[config.mk]
export PLATFORM = ihp-sg13g2
export DESIGN_NAME = multiplier_4bits_arbiter
export DESIGN_NICKNAME = d
export VERILOG_FILES = /design/src/rtl/multiplier_4bits_arbiter.sv
export SDC_FILE = /design/constraint.sdc
export NUM_CORES = 1
export LEC_CHECK = 0
export BUFFER_PORTS_ARGS = -buffer_cell sg13g2_buf_2
export CAP_MARGIN = 20
export CORE_UTILIZATION = 53
export DETAILED_ROUTE_END_ITERATION = 12
export GPL_ROUTABILITY_DRIVEN = 0
export GPL_TIMING_DRIVEN = 0
export HOLD_SLACK_MARGIN = 0.05
export PLACE_DENSITY_LB_ADDON = 0.25
export SLEW_MARGIN = 20
export SYNTH_ARGS = -nofsm -noshare
export SYNTH_HDL_FRONTEND = slang
export SYNTH_SLANG_ARGS = --single-unit
[constraint.sdc]
create_clock -name clk -period 1.8 [get_ports clk]
set_input_delay 0.36 -clock clk [delete_from_list [all_inputs] [get_ports clk]]
set_output_delay 0.36 -clock clk [all_outputs]
set_load 0.005 [all_outputs]
[src/rtl/multiplier_4bits_arbiter.sv]
`default_nettype none
`timescale 1ns/1ps
// +------------------------------------------------------------------------+
// | multiplier_4bits_arbiter: round-robin sharing of one 4x4 multiplier     |
// | core among NUM_REQ requesters over valid/ready request/response ports.  |
// | Revision: 1.0                                                           |
// +------------------------------------------------------------------------+
module multiplier_4bits_arbiter #(
  parameter int NUM_REQ = 4
) (
  input  logic                   clk,
  input  logic                   rst_n,
  input  logic [NUM_REQ-1:0]     req_valid,
  input  logic [4*NUM_REQ-1:0]   req_a,
  input  logic [4*NUM_REQ-1:0]   req_b,
  output logic [NUM_REQ-1:0]     req_ready,
  output logic [3:0]             mul_a,
  output logic [3:0]             mul_b,
  input  logic [7:0]             mul_product,
  output logic                   rsp_valid,
  input  logic                   rsp_ready,
  output logic [7:0]             rsp_product,
  output logic [2:0]             rsp_id,
  output logic [15:0]            done_count
);

  typedef enum logic [1:0] {
    IDLE = 2'd0,
    CALC = 2'd1,
    RESP = 2'd2
  } state_e;

  state_e      state_q, state_d;
  logic [2:0]  last_grant_q, last_grant_d;
  logic [3:0]  mul_a_q, mul_a_d;
  logic [3:0]  mul_b_q, mul_b_d;
  logic        rsp_valid_q, rsp_valid_d;
  logic [7:0]  rsp_product_q, rsp_product_d;
  logic [2:0]  rsp_id_q, rsp_id_d;
  logic [15:0] done_count_q, done_count_d;

  logic [7:0]  valid_pad;
  logic [31:0] a_pad;
  logic [31:0] b_pad;
  logic [3:0]  scan_idx;
  logic [2:0]  grant_idx;
  logic        grant_found;

  assign valid_pad = 8'(req_valid);
  assign a_pad     = 32'(req_a);
  assign b_pad     = 32'(req_b);

  // Scan starts just past the last winner so every requester gets a turn.
  always_comb begin
    grant_found = 1'b0;
    grant_idx   = '0;
    scan_idx    = '0;
    for (int k = 1; k <= NUM_REQ; k++) begin
      scan_idx = {1'b0, last_grant_q} + 4'(k);
      if (scan_idx >= 4'(NUM_REQ)) begin
        scan_idx = scan_idx - 4'(NUM_REQ);
      end
      if (!grant_found && valid_pad[scan_idx[2:0]]) begin
        grant_found = 1'b1;
        grant_idx   = scan_idx[2:0];
      end
    end
  end

  always_comb begin
    req_ready = '0;
    for (int i = 0; i < NUM_REQ; i++) begin
      req_ready[i] = rst_n && (state_q == IDLE) && grant_found && (grant_idx == 3'(i));
    end
  end

  always_comb begin
    state_d       = state_q;
    last_grant_d  = last_grant_q;
    mul_a_d       = mul_a_q;
    mul_b_d       = mul_b_q;
    rsp_valid_d   = rsp_valid_q;
    rsp_product_d = rsp_product_q;
    rsp_id_d      = rsp_id_q;
    done_count_d  = done_count_q;
    case (state_q)
      IDLE: begin
        if (grant_found) begin
          mul_a_d      = a_pad[{grant_idx, 2'b00} +: 4];
          mul_b_d      = b_pad[{grant_idx, 2'b00} +: 4];
          rsp_id_d     = grant_idx;
          last_grant_d = grant_idx;
          state_d      = CALC;
        end
      end
      CALC: begin
        rsp_product_d = mul_product;
        rsp_valid_d   = 1'b1;
        state_d       = RESP;
      end
      RESP: begin
        if (rsp_ready) begin
          rsp_valid_d  = 1'b0;
          done_count_d = done_count_q + 16'd1;
          state_d      = IDLE;
        end
      end
      default: state_d = IDLE;
    endcase
  end

  always_ff @(posedge clk or negedge rst_n) begin
    if (!rst_n) begin
      state_q       <= IDLE;
      last_grant_q  <= 3'(NUM_REQ - 1);
      mul_a_q       <= '0;
      mul_b_q       <= '0;
      rsp_valid_q   <= 1'b0;
      rsp_product_q <= '0;
      rsp_id_q      <= '0;
      done_count_q  <= '0;
    end else begin
      state_q       <= state_d;
      last_grant_q  <= last_grant_d;
      mul_a_q       <= mul_a_d;
      mul_b_q       <= mul_b_d;
      rsp_valid_q   <= rsp_valid_d;
      rsp_product_q <= rsp_product_d;
      rsp_id_q      <= rsp_id_d;
      done_count_q  <= done_count_d;
    end
  end

  assign mul_a       = mul_a_q;
  assign mul_b       = mul_b_q;
  assign rsp_valid   = rsp_valid_q;
  assign rsp_product = rsp_product_q;
  assign rsp_id      = rsp_id_q;
  assign done_count  = done_count_q;

endmodule
`default_nettype wire

==> results_dict.tcl, run 1 <==
set metrics [dict create \
    outcome "complete, no violations" \
    ant_nets 0 \
    io_buffers 85 \
    drc 0 \
    areaGrowthSynthToFinish_pct 29.09 \
    utilization_pct 70.18 \
    critPathMostFrequentCell "buf_2" \
    rows 21 \
    cp-start-kind "primary input" \
    setup_violations 0 \
    cp_cell_sequence "buf_2 > o21ai_1 > buf_1 > buf_2 > nand3_1 > buf_1 > buf_2 > nor3_1 > buf_2" \
    dr.pass1.iters 4 \
    endpoint_kind "output pin" \
    synth_cells 191 \
    fin_crit_sh_pct 92.58 \
    via_per_inst 5.547 \
    drive_gt1_share_pct 33.33 \
    die_h_um 116.0 \
    path_max_fanout 8 \
    p_per_area_nw_per_um2 668.6 \
    crit_path_max_incr_delay_ns 0.13 \
    slowest_stage "buf_2" \
    yosys_most_used_dff "dfrbpq_1" \
    cts_tree "done" \
    n_tap_cell 0 \
    crit_type "primary input to output pin" \
    crit_start "req_valid[3]" \
    period_minus_slack_ns 1.667 \
    p_leak_nw 146.6 \
    numCtsBuffers 9 \
    clk_path_buf_depth 2 \
    post_cts.repair.setup_buffers 0 \
    initial_core_util_pct 54.37 \
    mostFrequentLayoutCell "buf_2" \
    grt_setup_unrepaired "false" \
    grt_pass1_vias 1755 \
    r2r-start "last_grant_q[0]" \
    fmax_ghz 0.6001 \
    die_area_um2 13460 \
    finalSetupTns_ns 0 \
    num_vias 1664 \
    cts-root-buf "buf_4" \
    cts_num_sinks 39 \
    drt-metal2-wl_um 4235 \
    peakVddDrop_mv 2.961 \
    synth-seq-cells 39 \
    cp.arrival_ns 1.31 \
    timing.rr.end "mul_b[3]" \
    worstMarginPinSlew_ns 0.3290 \
    min_path_type "flop to flop" \
    avgRoutedWirePerCell_um 24.86 \
    nets 348 \
    clkLatencyLatePin_ns 0.22 \
    synth_warnings 1 \
    n_antenna_cell 0 \
    antenna_found_initial 0 \
    grt_overflow_total 0 \
    skew_ns 0.004317 \
    rr_worst_depth 8 \
    grt_start_max_net_pins 9 \
    top_level_ports 87 \
    netlist_area_um2 3480 \
    drt_iter0_drc 100 \
    dr_wl_metal4_um 110 \
    cp.required_ns 1.44 \
    routed_wl_um 7457 \
    drv_fanout 0 \
    drv_cap 0 \
    synth_fp_nets 238 \
    crit_path_end "req_ready[2]" \
    grt_usage_pct 7.797 \
    rrSetupSlack_ns 0.44 \
    final_max_slew_viol_count 0 \
    routed-wl-metal3_um 3112 \
    core_um2 6401 \
    grt_pass1_wl_um 11540 \
    place_hpwl_um 6196 \
    synth_cell_types 27 \
    seq_area_frac_synth_pct 54.91 \
    htreeDepth 3 \
    hold_viol_final 0 \
    slew_headroom_pct 86.88 \
    most-common-layout-cells "89 x buf_2, 39 x dfrbpq_1, 21 x buf_1" \
    avgSynthCellArea_um2 18.22 \
    die_x_um 116.0 \
    clkTransAtPathRegs_ns 0.04 \
]
## what timing repair did
item,in CTS,in global routing
hold buffers,0,0
hold endpoints to repair,0,0
setup endpoints to repair,0,2
gates resized for setup,0,2
## power breakdown
part / total [mW] / internal [mW] / switching [mW]
logic: 0.907 / 0.472 / 0.436
registers: 1.74 / 1.60 / 0.132
clock network: 0.360 / 0.184 / 0.176
total: 3.00 / 2.26 / 0.744
## layer usage
layer | share of wire, % | global-route usage, %
Metal2 | 57 | 21.18
Metal3 | 42 | 11.34
Metal4 | 1.5 | 0
Metal5 | 0 | 0
## sequential cells by signal, summed over array words and instances, names as in the netlist
name          flops
done_count       16
rsp_product       8
mul_a             4
mul_b             4
last_grant_q      2
rsp_id            2
state_q           2
rsp_valid         1
## cell usage after synthesis (2+ instances only)
cell / n / area (um2)
nand3b_1: 2 / 25.40
nand4_1: 2 / 21.77
inv_1: 18 / 97.98
xnor2_1: 13 / 188.7
a21oi_1: 4 / 36.29
buf_1: 9 / 65.32
a221oi_1: 16 / 232.2
or2_1: 2 / 18.14
a22oi_1: 8 / 86.79
o21ai_1: 5 / 45.36
nor2b_1: 2 / 18.14
buf_2: 2 / 18.14
nand2_1: 12 / 87.09
mux2_1: 9 / 163.3
nand3_1: 5 / 45.36
and2_1: 20 / 181.4
nor4_1: 3 / 32.66
xor2_1: 3 / 43.55
nand2b_1: 2 / 18.14
nor3_1: 3 / 27.22
nor2_1: 7 / 50.80
dfrbpq_1: 39 / 1911
## logic make-up (layout without fill, tap and decap cells)
logic type	count (synthesis)	after routing	share of synthesized area (%)
compound gates	34	34	11.88
other cells	1	1	0.2086
flops	39	39	54.91
mux	9	9	4.693
buf+inv	29	138	5.214
xor+xnor	16	16	6.674
simple gates	63	63	16.42
## worst min-delay path by stage
stage              startpoint              to  slack (ns)  cells after the start
3_5_place_dp   done_count[15]  done_count[15]        0.27                      1
2_1_floorplan  done_count[15]  done_count[15]        0.27                      1
6_report       done_count[15]  done_count[15]        0.28                      1
4_1_cts        done_count[15]  done_count[15]        0.29                      1
3_3_place_gp   done_count[15]  done_count[15]        0.27                      1
5_1_grt        mul_product[6]  rsp_product[6]        0.30                      2
## layout make-up
type,count,area [um2]
tie,1,7.258
inverter,18,97.98
clock buffer,9,130.6
fill,307,1909
sequential,39,1911
multi-input combinational,122,1381
timing repair buffer,99,876.4
clock inverter,1,5.443
buffer,11,83.46
## stage by stage
stage	setup slack (ns)	hold WS, ns	std cells	power (mW)	cell area, um2
after floorplan	0.4827	0.2680	191	2.223	3480
after global placement	0.1624	0.2688	276	2.584	4251
after detailed placement	0.03570	0.2729	290	2.657	4353
after CTS	0.03485	0.2864	300	3.022	4489
after global routing	0.02671	0.3026	300	3.166	4492
final	0.1335	0.2835	300	3.004	4492
## critical path: cells and delay by family
| kind | cells | cell delay [ns] |
|---|---|---|
| AOI/OAI and AO/OA | 1 | 0.09 |
| and+or+nand+nor | 2 | 0.21 |
| buffers and inverters | 6 | 0.65 |
No activity file was read; power rests on OpenSTA's default activity.
==> run 2, diff against run 1 <==
--- a/config.mk
+++ b/config.mk
@@ -7,12 +7,13 @@
 export LEC_CHECK = 0
 export BUFFER_PORTS_ARGS = -buffer_cell sg13g2_buf_2
 export CAP_MARGIN = 20
-export CORE_UTILIZATION = 53
+export CORE_UTILIZATION = 54
+export CTS_BUF_LIST = sg13g2_buf_4 sg13g2_buf_8
 export DETAILED_ROUTE_END_ITERATION = 12
 export GPL_ROUTABILITY_DRIVEN = 0
 export GPL_TIMING_DRIVEN = 0
-export HOLD_SLACK_MARGIN = 0.05
 export PLACE_DENSITY_LB_ADDON = 0.25
+export RECOVER_POWER = 25
 export SLEW_MARGIN = 20
 export SYNTH_ARGS = -nofsm -noshare
 export SYNTH_HDL_FRONTEND = slang
==> results_dict.tcl, run 2 (synthesis results as in run 1) <==
set metrics [dict create \
    dr.pass1.iters 4 \
    areaGrowthSynthToFinish_pct 29.25 \
    drv_fanout 0 \
    dr_wl_metal4_um 119 \
    grt_usage_pct 7.941 \
    most-common-layout-cells "88 x buf_2, 39 x dfrbpq_1, 23 x buf_1" \
    skew_ns 0.005345 \
    power_switching_mw 0.7368 \
    clkTransAtPathRegs_ns 0.04 \
    dp_cells 291 \
    drt_iter0_drc 58 \
    htreeDepth 3 \
    io_buffers 85 \
    routed_wl_um 7443 \
    fin_crit_sh_pct 92.81 \
    clk_path_buf_depth 2 \
    ant_nets 0 \
    endpoint_kind "output pin" \
    rows 20 \
    grt_pass1_wl_um 11790 \
    numCtsBuffers 9 \
    n_tap_cell 0 \
    layout_setup_ws_ns 0.1293 \
    die_h_um 115.3 \
    hold_viol_final 0 \
    antenna_found_initial 0 \
    via_per_inst 5.668 \
    outcome "complete, no violations" \
    rr_worst_depth 5 \
    pwr-share-seq_pct 57.7 \
    crit_type "primary input to output pin" \
    fillCellCount 266 \
    drive_gt1_share_pct 32.89 \
    clkPwrFrac_pct 12.0 \
    place_hpwl_um 6165 \
    finalSetupTns_ns 0 \
    period_minus_slack_ns 1.671 \
    sw_frac_of_total_pct 24.59 \
    worstMarginPinSlew_ns 0.3239 \
    finalPower_mw 2.997 \
    rrSetupSlack_ns 0.46 \
    grt_pass1_vias 1784 \
    top_level_ports 87 \
    die_x_um 115.3 \
    place_area_um2 4360 \
    place_ws_ns 0.04157 \
    hold_slack_ns 0.2796 \
    core_um2 6024 \
    min_path_cells 1 \
    routed-wl-metal3_um 3346 \
    cts_num_sinks 39 \
    final_max_slew_viol_count 0 \
    fmax_ghz 0.5986 \
    cts_tree "done" \
    die_area_um2 13290 \
    drc 0 \
    path_max_fanout 8 \
    num_vias 1706 \
    grt_overflow_total 0 \
    setup_violations 0 \
    p_per_area_nw_per_um2 666.3 \
    grt_start_max_net_pins 9 \
    largest_reg_flops 16 \
    slew_headroom_pct 87.08 \
    utilization_pct 74.67 \
    clkLatencyLatePin_ns 0.22 \
    intPower_mw 2.260 \
    cp-start-kind "primary input" \
    drv_cap 0 \
    fin_area_um2 4498 \
    min_path_type "flop to flop" \
    cp.arrival_ns 1.31 \
    avgRoutedWirePerCell_um 24.73 \
    power_frac_comb_pct 30.3 \
    grt_setup_unrepaired "false" \
    instances_no_fill 301 \
    initial_core_util_pct 57.77 \
    peakVddDrop_mv 5.831 \
    mostFrequentLayoutCell "buf_2" \
    nets 349 \
    cts-root-buf "buf_4" \
    drt-metal2-wl_um 3977 \
    cp.required_ns 1.44 \
    p_leak_nw 125.7 \
    n_antenna_cell 0 \
]
-- run 2: changes by cell type in the layout (fill, tap and decap cells not counted) --
cell   previous run  this run
buf_1            21        23
buf_2            89        88
-- run 2: power by group through the flow --
stage	logic, mW	registers [mW]	clock network, mW
after global routing	1.00	1.76	0.402
final	0.907	1.73	0.360
after global placement	0.852	1.74	0
after CTS	0.908	1.73	0.373
after detailed placement	0.902	1.75	0
after floorplan	0.494	1.73	0
-- run 2: timing repair --
item,4_1_cts,5_1_grt
hold buffers,0,0
resized for setup,0,2
setup endpoints to repair,0,2
setup buffers,0,0
hold endpoints to repair,0,0
-- run 2: final cells by class --
cell class	count	area, um2	share of cell area, %
buffer	11	83.46	1.856
inverter	18	97.98	2.178
timing repair buffer	100	881.8	19.60
tie	1	7.258	0.1614
sequential	39	1911	42.48
clock inverter	1	5.443	0.1210
clock buffer	9	130.6	2.904
multi-input combinational	122	1381	30.70
-- run 2: worst max-delay path, stage by stage --
cell	delay, ns
buf_2	0.08
o21ai_1	0.09
buf_1	0.10
buf_2	0.12
nand3_1	0.10
buf_1	0.11
buf_2	0.13
nor3_1	0.12
buf_2	0.10
-- run 2: routing by layer --
metal	GRT usage [%]	up-vias	part of all wire (%)
Metal5	0	-	0
Metal4	0	0	1.6
Metal3	12.55	29	45
Metal2	20.20	762	53
Metal1	-	915	-
-- run 2: path summary, 6_finish.rpt --
kind                                      from              to
min in group asynchronous                rst_n       rsp_valid
worst max register to register      state_q[1]  done_count[15]
worst min register to register  done_count[15]  done_count[15]
max in group asynchronous                rst_n   done_count[7]
worst min-delay path            done_count[15]  done_count[15]
worst max-delay path              req_valid[3]    req_ready[2]
